--- src/rtl/m2vblkwr.sv ---
// Stage-4 block writer: collects one 8x8 block of reconstructed pixels,
// packs them four per word and writes the 16 words into the 4:2:0 planar
// frame memory over a valid/ready handshake.
//
// state   | meaning
// --------+------------------------------------------------------------
// IDLE    | waiting for block_start; side info not in use
// COLLECT | accepting pixels into the packing register
// FLUSH   | one packed word presented on wr_*, waiting for wr_ready
module m2vblkwr #(
    parameter int MBX_WIDTH = 6,
    parameter int MBY_WIDTH = 5
) (
    input  logic                             clk,
    input  logic                             reset_n,
    input  logic                             block_start,
    input  logic [MBX_WIDTH-1:0]             s4_mb_x,
    input  logic [MBY_WIDTH-1:0]             s4_mb_y,
    input  logic [2:0]                       s4_block,
    input  logic                             s4_enable,
    input  logic [7:0]                       pix_data,
    input  logic                             pix_valid,
    output logic                             pix_ready,
    output logic [MBX_WIDTH+MBY_WIDTH+6:0]   wr_addr,
    output logic [31:0]                      wr_data,
    output logic                             wr_valid,
    input  logic                             wr_ready,
    output logic                             busy,
    output logic                             blk_done,
    output logic                             err_overrun
);
    localparam int AW = MBX_WIDTH + MBY_WIDTH + 7;

    typedef enum logic [1:0] {IDLE, COLLECT, FLUSH} state_t;

    state_t               r_state;
    state_t               w_state_nxt;
    logic [5:0]           r_pix_cnt;
    logic [MBX_WIDTH-1:0] r_mb_x;
    logic [MBY_WIDTH-1:0] r_mb_y;
    logic [2:0]           r_block;
    logic [23:0]          r_pack;
    logic [31:0]          r_wr_data;
    logic [AW-1:0]        r_wr_addr;
    logic                 r_blk_done;
    logic                 r_err_overrun;

    logic                 w_start_ok;
    logic                 w_pix_acc;
    logic                 w_word_done;
    logic                 w_last;
    logic [3:0]           w_k;
    logic [2:0]           w_r;
    logic                 w_w;
    logic [AW-1:0]        w_addr_luma;
    logic [AW-1:0]        w_addr_chroma;

    assign w_start_ok  = block_start && s4_enable && (s4_block <= 3'd5);
    assign w_pix_acc   = pix_valid && pix_ready;
    assign w_word_done = w_pix_acc && (r_pix_cnt[1:0] == 2'd3);
    // pix_cnt has wrapped to zero once the 64th pixel has been taken
    assign w_last      = (r_pix_cnt == 6'd0);

    // Word index of the word being completed, split into row and half-row
    assign w_k = r_pix_cnt[5:2];
    assign w_r = w_k[3:1];
    assign w_w = w_k[0];

    // Multiplies by powers of two reduce to field concatenation
    assign w_addr_luma   = {1'b0, r_mb_y, r_block[1], w_r, r_mb_x, r_block[0], w_w};
    assign w_addr_chroma = {1'b1, 1'b0, r_block[0], r_mb_y, w_r, r_mb_x, w_w};

    assign busy        = (r_state != IDLE);
    assign wr_valid    = (r_state == FLUSH);
    assign pix_ready   = (r_state == COLLECT) && !wr_valid;
    assign wr_addr     = r_wr_addr;
    assign wr_data     = r_wr_data;
    assign blk_done    = r_blk_done;
    assign err_overrun = r_err_overrun;

    // State register
    always_ff @(posedge clk or negedge reset_n) begin
        if (!reset_n) r_state <= IDLE;
        else          r_state <= w_state_nxt;
    end

    // Next-state decode
    always_comb begin
        w_state_nxt = r_state;
        case (r_state)
            IDLE:    if (w_start_ok)  w_state_nxt = COLLECT;
            COLLECT: if (w_word_done) w_state_nxt = FLUSH;
            FLUSH:   if (wr_ready)    w_state_nxt = w_last ? IDLE : COLLECT;
            default:                  w_state_nxt = IDLE;
        endcase
    end

    // Side-info latch, pixel packing, write word/address and status flags
    always_ff @(posedge clk or negedge reset_n) begin
        if (!reset_n) begin
            r_pix_cnt     <= '0;
            r_mb_x        <= '0;
            r_mb_y        <= '0;
            r_block       <= '0;
            r_pack        <= '0;
            r_wr_data     <= '0;
            r_wr_addr     <= '0;
            r_blk_done    <= 1'b0;
            r_err_overrun <= 1'b0;
        end else begin
            r_blk_done <= 1'b0;
            if (block_start && busy) r_err_overrun <= 1'b1;
            if (r_state == IDLE && block_start) begin
                if (w_start_ok) begin
                    r_mb_x    <= s4_mb_x;
                    r_mb_y    <= s4_mb_y;
                    r_block   <= s4_block;
                    r_pix_cnt <= '0;
                end else begin
                    r_blk_done <= 1'b1;
                end
            end
            if (w_pix_acc) begin
                r_pix_cnt <= r_pix_cnt + 6'd1;
                case (r_pix_cnt[1:0])
                    2'd0: r_pack[7:0]   <= pix_data;
                    2'd1: r_pack[15:8]  <= pix_data;
                    2'd2: r_pack[23:16] <= pix_data;
                    default: begin
                        r_wr_data <= {pix_data, r_pack};
                        r_wr_addr <= r_block[2] ? w_addr_chroma : w_addr_luma;
                    end
                endcase
            end
            if (r_state == FLUSH && wr_ready && w_last) r_blk_done <= 1'b1;
        end
    end
endmodule
--- config.mk ---
export PLATFORM = ihp-sg13g2
export DESIGN_NAME = m2vblkwr
export DESIGN_NICKNAME = d
export VERILOG_FILES = /design/src/rtl/m2vblkwr.sv
export SDC_FILE = /design/constraint.sdc
export NUM_CORES = 1
export LEC_CHECK = 0
export ABC_AREA = 1
export BUFFER_PORTS_ARGS = -buffer_cell sg13g2_buf_4
export CAP_MARGIN = 10
export CORE_ASPECT_RATIO = 0.6
export CORE_UTILIZATION = 40
export CTS_BUF_LIST = sg13g2_buf_8
export DETAILED_ROUTE_END_ITERATION = 16
export PLACE_DENSITY_LB_ADDON = 0.08
export SLEW_MARGIN = 10
export SYNTH_ARGS = -nofsm -noshare
export SYNTH_HDL_FRONTEND = slang
export SYNTH_SLANG_ARGS = --single-unit
export TNS_END_PERCENT = 5
--- constraint.sdc ---
create_clock -name clk -period 1.2 [get_ports clk]
set_input_delay 0.12 -clock clk [delete_from_list [all_inputs] [get_ports clk]]
set_output_delay 0.12 -clock clk [all_outputs]
set_load 0.01 [all_outputs]
==> impl_results.md, run 1 <==
- Yosys reg bits: 98
- Fin area: 0.009353 sq mm
- DR pass1 iterations: 4
- Global-route wire length before repair: 20.76 mm
- Worst VDD drop: 10420 uV
- DIE AREA: 0.02948 sq mm
- Failing checks: max-fanout violations
- Clock root buffer: buf_8
- DR WL Metal3: 7.153 mm
- Largest net degree at the start of global routing: 17
- Die X: 210.3 um
- Total GRT Usage: 6.320%
- Max H-tree Level: 4
- Setup_tns: 0 ns
- Dpl cell area: 0.008825 sq mm
- Status: finished with violations
- Layout Skew: 0.004684 ns
- Hold Path Depth: 3
- CTS Sinks: 98
- Logic pwr share: 21.6%
- Commonest non-fill, non-tap cell in the layout: dfrbpq_1
- Crit path max-delay cell type: dfrbpq_1
- Mean area per synthesized cell: 20.32 sq um
- Switch Pwr: 0.002335 W
- Most frequent cells in the layout: dfrbpq_1 (98), buf_4 (83), nand2_1 (67)
- Final hold viol count: 0
- Slew @ Worst Pin: 0.2962 ns
- RSZ-0062 raised after global routing: false
- Period minus WS final: 1.092 ns
- Synth warnings: 1
- Drt wl/cell: 26.12 um
- HP Class: in2reg
- Sequential share of power: 61.0%
- Layout net count: 529
- Clock Power Share: 17.4%
- Vias/cell: 5.515
- DRC: 0
- Internal power: 0.008509 W
- Initial Utilization: 41.36%
- Hold EP: r_pack[14]$_DFFE_PN0P_
- Crit path capture type: flop
- Max-Cap Viols: 0
- Final setup violation count: 0
- Post-Syn Instances: 363
- Critical Path RT: 1.30 ns
- Slew Viols, Final: 0
- Worst r2r dst: r_pack[22]$_DFFE_PN0P_
- Sequential share of the synthesized area: 65.09%
- Die Y-Extent: 140.2 um
- Buffers added on ports: 82
- FF-to-FF Start: r_state[0]$_DFFE_PN0P_
- Core area: 0.01783 sq mm
- RD Place Congestion: 0.4983
- Core Rows: 27
- Ports: 83
- Detail Route Antenna Nets: 0
- TritonCTS clock tree: done
- Metal4 wire length: 52 um
- Total grt overflow: 0
- Max-fanout violation count: 1
- Data arrival, critical path: 1.19 ns
- Max Buffers Root-to-Sink: 2
- Clock-pin slew on the worst setup and hold paths: 0.03 ns
- 1st-iter DRT viols: 58
- Fmax: 916.0 MHz
- Max_slew headroom: 88.19%
- N_diodes: 0
- Final WL: 13.40 mm
- Share of layout cells above drive strength 1: 23.39%
- CTS buffer count: 17
- Clk Latency, worst-skew pair: 0.23 ns
- Cell Pwr Density: 1159 mW/mm^2
- Critical Path Source: r_state[0]$_DFFE_PN0P_
- Crit-path cells: inv_4 -> nor2_2 -> nand2_2 -> buf_1 -> nor2_2 -> nand2_2 -> buf_4 -> o21ai_1
- Final period util: 90.98%
- Mapped cell area: 0.007376 sq mm
- Syn_nets: 391
- Vias: 2829
- Synth area leader: dfrbpq_1
- Leakage: 596.4 nW
- Cts hold-fix bufs: 0
- Switching Fraction: 21.53%
- Area share of the largest cell type after synthesis: 65.09%
- Tapcells: 0
- Vias in the first global route: 3111
- Antenna violations before repair: 0
- Synth top area cells: dfrbpq_1 (65%), mux2_1 (8.6%), o21ai_1 (7.4%), nand2_1 (6.6%), inv_1 (1.9%)
- WL Metal2: 6.195 mm
- Yosys cell types: 22
- Hold Crit Start: pix_data[6]
- Reg2Reg Depth: 8
- Number of fill cells in the layout: 985
- HPWL after DPL: 10.57 mm
- R2R setup slack: 0.11 ns
- Setup crit start kind: flop
- Area growth syn-to-layout: 26.81%
- Kind of critical path: reg2reg
- Crit Path Max Fanout: 8
- Worst path max stage delay: 0.22 ns
worst max-delay path by stage:
stage	endpoint	slack [ns]	cells after the start
after global placement	wr_data[9]$_DFFE_PN0P_	0.06	6
after CTS	wr_data[8]$_DFFE_PN0P_	0.02	6
after floorplan	wr_addr[10]$_DFFE_PN0P_	0.20	6
final	r_pack[22]$_DFFE_PN0P_	0.11	8
after global routing	r_pack[22]$_DFFE_PN0P_	0.01	8
after detailed placement	wr_data[8]$_DFFE_PN0P_	0.03	6
stage by stage:
step	hold slack (ns)	setup WS [ns]	cells	util (%)	total power [W]
floorplan	0.2127	0.1981	363	-	0.007754
global placement	0.2786	0.06352	477	49.45	0.009017
detailed placement	0.2827	0.03068	478	49.49	0.009045
CTS	0.04112	0.01895	509	52.17	0.01095
global route	0.01849	0.01007	513	52.45	0.01140
finish	0.05171	0.1083	513	52.45	0.01084
cell type report:
cell class / instances / area [sq um] / share of cell area [%]
multi-input cells: 221 / 2228 / 23.82
flip-flops and latches: 98 / 4801 / 51.33
repair buffers: 136 / 1695 / 18.12
clock buffers: 17 / 401.0 / 4.287
clock inverters: 14 / 76.20 / 0.8147
inverters: 27 / 152.4 / 1.629
timing repair:
item                                    CTS  global route
setup buffers                             0             4
hold endpoints to repair                  0             0
endpoints found under the setup margin    0            23
gates resized for setup                   0             1
Yosys cell counts, drive strengths merged:
cell type  instances
o21ai             60
nand3b             1
nand3              5
a21o               6
buf               17
nand2             71
nor3               2
nand2b            11
nor2              18
mux2              35
nor2b              2
and2               1
nand4              1
inv               27
a21oi              8
dfrbpq            98
flip-flops by register name (all words and copies together), names as in the netlist, 2 cells and up:
| signal | cells |
|---|---|
| r_state | 2 |
| r_block | 3 |
| r_pix_cnt | 6 |
| r_mb_x | 6 |
| wr_data | 32 |
| r_pack | 24 |
| wr_addr | 18 |
| r_mb_y | 5 |
logic make-up (layout without fill, tap and decap cells):
group / after synthesis / after routing / synth area share [%]
buffers and inverters: 44 / 194 / 4.699
muxes: 35 / 35 / 8.610
and+or+nand+nor: 112 / 112 / 12.20
AOI/OAI and AO/OA: 74 / 74 / 9.397
DFF: 98 / 98 / 65.09
routing by layer:
layer / vias to the layer above / track usage [%] / part of all wire (%)
Metal3: 9 / 12.26 / 53
Metal4: 0 / 0 / 0.39
Metal5: - / 0 / 0
Metal2: 1254 / 13.00 / 46
Metal1: 1566 / - / -
power groups by stage:
stage                     clock [W]  sequential, W  combinational, W
after CTS                   0.00192        0.00664           0.00238
after floorplan                   0        0.00660           0.00115
after global routing        0.00205        0.00673           0.00262
final                       0.00189        0.00661           0.00234
after global placement            0        0.00667           0.00235
after detailed placement          0        0.00668           0.00237
worst max-delay path, delay by kind of cell (launching register included):
kind,cells,cell delay (ns)
DFF,1,0.22
and+or+nand+nor,4,0.35
AOI/OAI and AO/OA,1,0.10
buffers and inverters,3,0.30
Note: power is estimated with default switching activity, not from simulation.
==> inputs of run 2 (changes only) <==
Settings changed: CTS_BUF_LIST sg13g2_buf_8 to sg13g2_buf_4, GPL_ROUTABILITY_DRIVEN set to 0.
Clock period 1.2 ns to 1.1 ns, I/O delays scaled along.
==> run 2 against run 1 <==
The flow still finishes with violations (max-fanout violations); die area is the same; sequential power grew 8.6%; combinational power grew 10%; core utilization grew 0.96 points.
==> impl_results.md, run 2 (synthesis gave the netlist of run 1 again) <==
- Status: finished with violations
- Failing checks: max-fanout violations
- Crit Path Max Fanout: 7
- Core Rows: 27
- CTS Sinks: 98
- Setup crit start kind: flop
- Commonest non-fill, non-tap cell in the layout: buf_4
- Tapcells: 0
- DR pass1 iterations: 4
- Final setup violation count: 0
- WL Metal2: 6.342 mm
- Sequential share of power: 64.3%
- Register area: 0.004805 sq mm
- Slew Viols, Final: 0
- Layout Skew: 0.004421 ns
- Crit path capture type: flop
- Kind of critical path: reg2reg
- Core area: 0.01783 sq mm
- Switching Fraction: 21.82%
- Max-Cap Viols: 0
- Setup_tns: 0 ns
- Largest net degree at the start of global routing: 17
- Buffers added on ports: 82
- Max H-tree Level: 4
- Slew @ Worst Pin: 0.2391 ns
- Critical Path Source: r_state[0]$_DFFE_PN0P_
- Data arrival, critical path: 1.20 ns
- Max FFs per register: 32
- Area growth syn-to-layout: 29.13%
- Die Y-Extent: 140.2 um
- Clock-pin slew on the worst setup and hold paths: 0.05 ns
- RSZ-0062 raised after global routing: false
- Total grt overflow: 0
- R2R setup slack: 0.07 ns
- Number of fill cells in the layout: 991
- CTS buffer count: 17
- DR WL Metal3: 7.219 mm
- 1st-iter DRT viols: 93
- Setup ws final: 0.07436 ns
- Area occupied by multi-input gates: 0.002228 sq mm
- Final period util: 93.24%
- Max-fanout violation count: 1
- Switch Pwr: 0.002435 W
- Critical Path RT: 1.28 ns
- Period minus WS final: 1.026 ns
- Clock root buffer: buf_4
- Clk Latency, worst-skew pair: 0.29 ns
- Share of layout cells above drive strength 1: 24.34%
- Total GRT Usage: 6.403%
- Clock Power Share: 12.5%
- Reg2Reg Depth: 7
- Vias: 2918
- DIE AREA: 0.02948 sq mm
- HP Class: in2async
- Antenna violations before repair: 0
- FF-to-FF Start: r_state[0]$_DFFE_PN0P_
- Logic pwr share: 23.2%
- Final hold viol count: 0
- Worst VDD drop: 16740 uV
- Worst hold slack: 0.03983 ns
- Vias in the first global route: 3269
- Global-route wire length before repair: 21.51 mm
- N_diodes: 0
- Ports: 83
- HPWL after DPL: 10.57 mm
- Internal power: 0.008726 W
- DRC: 0
- Initial Utilization: 41.36%
- Place WS: 0.06305 ns
- TritonCTS clock tree: done
- Vias/cell: 5.464
- Detail Route Antenna Nets: 0
- Leakage: 583.8 nW
- Final WL: 13.59 mm
- Final Util: 53.41%
- Max_slew headroom: 90.47%
- Max Buffers Root-to-Sink: 2
- Fmax: 975.0 MHz
- Drt wl/cell: 25.44 um
- Layout net count: 550
- Cell Pwr Density: 1172 mW/mm^2
- Metal4 wire length: 24 um
- Die X: 210.3 um
- Non-filler cells, final: 534
- Cells after DPL: 480
- Most frequent cells in the layout: buf_4 (104), dfrbpq_1 (96), nand2_1 (67)
run 2: cell count changes in the layout (fill, tap and decap cells not counted):
cell           previous run  this run
buf_2                     4        12
buf_8                    23         2
buf_4                    83       104
dfrbpq_2                  0         2
dlygate4sd3_1             0        21
dfrbpq_1                 98        96
buf_1                    43        35
run 2: critical path, cell delays in order, from the launching register on:
cell and delay, ns:
dfrbpq_2 0.21, inv_4 0.03, nor2_2 0.06, nand2_2 0.12
nor2_2 0.09, buf_4 0.14, buf_1 0.10, mux2_1 0.16
run 2: stage by stage:
stage	total power [W]	area (sq um)
global placement	0.009813	8833
finish	0.01116	9524
CTS	0.01129	9506
floorplan	0.008459	7376
detailed placement	0.009843	8840
global route	0.01177	9524
run 2: power by group through the flow:
stage          Clock, W  Combinational [W]  Sequential [W]
6_report        0.00140            0.00258         0.00718
5_1_grt         0.00158            0.00289         0.00731
4_1_cts         0.00145            0.00263         0.00721
3_5_place_dp          0            0.00257         0.00727
2_1_floorplan         0            0.00126         0.00720
3_3_place_gp          0            0.00254         0.00727
run 2: worst paths after layout:
| kind | endpoint |
|---|---|
| setup / recovery | wr_data[8]$_DFFE_PN0P_ |
| hold / removal | r_pack[15]$_DFFE_PN0P_ |
| setup reg to reg | wr_data[8]$_DFFE_PN0P_ |
| hold reg to reg | err_overrun$_DFFE_PN0P_ |
| max in group asynchronous | r_pack[21]$_DFFE_PN0P_ |
| min in group clk | r_pack[10]$_DFFE_PN0P_ |
run 2: per-layer routing:
| layer | share of wire [%] | GRT usage [%] |
|---|---|---|
| Metal4 | 0.18 | 0 |
| Metal2 | 47 | 13.42 |
| Metal5 | 0 | 0 |
| Metal3 | 53 | 12.24 |
run 2: timing repair:
action                                  4_1_cts  5_1_grt
hold buffers                                 21        0
endpoints found under the hold margin        20        0
setup buffers                                 0        2
endpoints found under the setup margin        0       17
resized for setup                             0        2
run 2: cell type report:
type | instances | area share (%)
clock inverters | 14 | 0.8002
inverters | 27 | 1.600
multi-input cells | 221 | 23.39
flip-flops and latches | 98 | 50.45
repair buffers | 157 | 21.17
clock buffers | 17 | 2.591
==> inputs of run 3 (changes only) <==
Settings changed: CORE_MARGIN set to 17, CTS_CLUSTER_SIZE set to 5, MAX_ROUTING_LAYER set to Metal4.
==> run 3 against run 2 <==
The run still ends with max-fanout violations unresolved; core utilization rose by 0.33 points; combinational power increased by 3%; cell area is 0.61% higher; worst setup slack got worse by 0.028 ns; clock skew is 0.00070 ns higher; via count about the same; count of clock-buffer cells in the layout did not move; flip-flop and latch count stayed put; global-route usage increased by 2.8 points; register-to-register slack worse by 0.03 ns; sequential share of layout area down 0.31 points; hold slack improved by 0.0011 ns; critical endpoint is now r_pack[13]$_DFFE_PN0P_.
==> impl_results.md, run 3 (synthesis gave the netlist of run 1 again) <==
- Crit path capture type: flop
- N_diodes: 0
- Critical Path RT: 1.27 ns
- Clock-pin slew on the worst setup and hold paths: 0.05 ns
- DRC: 0
- Global-route wire length before repair: 21.92 mm
- DIE AREA: 0.02913 sq mm
- Area growth syn-to-layout: 29.91%
- Slew @ Worst Pin: 0.2337 ns
- Setup crit start kind: flop
- Fin area: 0.009582 sq mm
- Core Rows: 27
- Vias: 2917
- Fmax: 949.1 MHz
- Largest net degree at the start of global routing: 17
- Reg2Reg Depth: 8
- Share of layout cells above drive strength 1: 25.14%
- HPWL after DPL: 10.79 mm
- Max-Cap Viols: 0
- Clock root buffer: buf_4
- Ports: 83
- Initial Utilization: 41.36%
- Core area: 0.01783 sq mm
- DR WL Metal3: 7.335 mm
- Total grt overflow: 0
- Max Buffers Root-to-Sink: 2
- HP Class: in2async
- RSZ-0062 raised after global routing: true
- Final period util: 95.78%
- Metal4 wire length: 16 um
- Clk Latency, worst-skew pair: 0.29 ns
- Worst VDD drop: 19160 uV
- Cell Pwr Density: 1172 mW/mm^2
- Drt wl/cell: 25.96 um
- Commonest non-fill, non-tap cell in the layout: buf_4
- Total GRT Usage: 9.161%
- 1st-iter DRT viols: 81
- TritonCTS clock tree: done
- Layout Skew: 0.005126 ns
- Die X: 209.3 um
- Buffers added on ports: 82
- Die Y-Extent: 139.2 um
- Top Layer Used: Metal4
- Detail Route Antenna Nets: 0
- Failing checks: max-fanout violations
- Non-filler cells, final: 537
- Tapcells: 0
- Final WL: 13.94 mm
- Cells after DPL: 478
- R2R setup slack: 0.05 ns
- Max H-tree Level: 4
- Slew Viols, Final: 0
- Register area: 0.004805 sq mm
- Antenna violations before repair: 0
- CTS buffer count: 17
- Period minus WS final: 1.054 ns
- Crit Path Max Fanout: 6
- Max FFs per register: 32
- Data arrival, critical path: 1.22 ns
- Most frequent cells in the layout: buf_4 (102), dfrbpq_1 (96), nand2_1 (65)
- Vias in the first global route: 3254
- Total power: 0.01123 W
- Max-fanout violation count: 1
- Vias/cell: 5.432
- WL Metal2: 6.590 mm
- CTS Sinks: 98
- Final setup violation count: 0
- Leakage: 583.8 nW
- Final hold viol count: 0
- Layout net count: 553
- DR pass1 iterations: 4
- Worst r2r dst: r_pack[13]$_DFFE_PN0P_
- Area occupied by multi-input gates: 0.002244 sq mm
- Dpl cell area: 0.008842 sq mm
- Status: finished with violations
- Max_slew headroom: 90.68%
- Number of fill cells in the layout: 977
- FF-to-FF Start: r_state[0]$_DFFE_PN0P_
- Kind of critical path: reg2reg
-- run 3: cell count changes in the layout (fill, tap and decap cells not counted), moves of 2 or more --
cell / change
nand2_1: -2
buf_4: -2
buf_1: +2
nand2_2: +2
buf_8: +2
-- run 3: area by class of cell --
cell class                      instances  share of cell area (%)
Multi-Input combinational cell        221                   23.42
Sequential cell                        98                   50.14
Clock inverter                         14                  0.7953
Timing Repair Buffer                  160                   21.47
Clock buffer                           17                   2.575
Inverter                               27                   1.591
-- run 3: power breakdown --
part	internal, W	switching, W
clock	0.000604	0.000801
sequential	0.00666	0.000521
combinational	0.00149	0.00116
total	0.00875	0.00248
-- run 3: how the worst max path moves through the flow --
stage | start | endpoint | slack (ns) | cells after the start
after floorplan | r_state[0]$_DFFE_PN0P_ | wr_addr[10]$_DFFE_PN0P_ | 0.1 | 6
after global placement | r_state[0]$_DFFE_PN0P_ | r_pack[10]$_DFFE_PN0P_ | 0.09 | 7
after detailed placement | r_state[0]$_DFFE_PN0P_ | r_pack[9]$_DFFE_PN0P_ | 0.03 | 7
after CTS | r_state[0]$_DFFE_PN0P_ | r_pack[9]$_DFFE_PN0P_ | 0.008 | 7
after global routing | r_state[0]$_DFFE_PN0P_ | r_pack[13]$_DFFE_PN0P_ | -0.04 | 8
final | r_state[0]$_DFFE_PN0P_ | r_pack[13]$_DFFE_PN0P_ | 0.05 | 8
-- run 3: stage by stage --
step                      util, %  setup TNS (ns)  setup slack, ns  hold slack, ns
after floorplan                 -               0          0.09808          0.2027
after global placement      49.58               0          0.08830          0.2810
after detailed placement    49.58               0          0.02913          0.2812
after CTS                   53.23               0         0.007750       0.0008953
after global routing        53.73        -0.05169         -0.03733        0.006666
final                       53.73               0          0.04642         0.04097
-- run 3: per-layer routing --
| metal | vias to the layer above | track usage, % |
|---|---|---|
| Metal5 | - | - |
| Metal3 | 7 | 12.85 |
| Metal4 | 0 | 0 |
| Metal1 | 1610 | - |
| Metal2 | 1300 | 13.40 |
-- run 3: what timing repair did --
action | 4_1_cts | 5_1_grt
gates resized for setup | 0 | 8
setup buffers | 0 | 7
setup endpoints to repair | 0 | 40
endpoints found under the hold margin | 19 | 1
hold buffers | 20 | 1
-- run 3: worst max-delay path, cell delays in order, from the launching register on --
cell and delay, ns:
dfrbpq_2 0.21, inv_4 0.04, nor2_2 0.06, nand2_2 0.12, nor3_2 0.20, buf_1 0.12
buf_1 0.09, nand2_1 0.05, o21ai_1 0.04
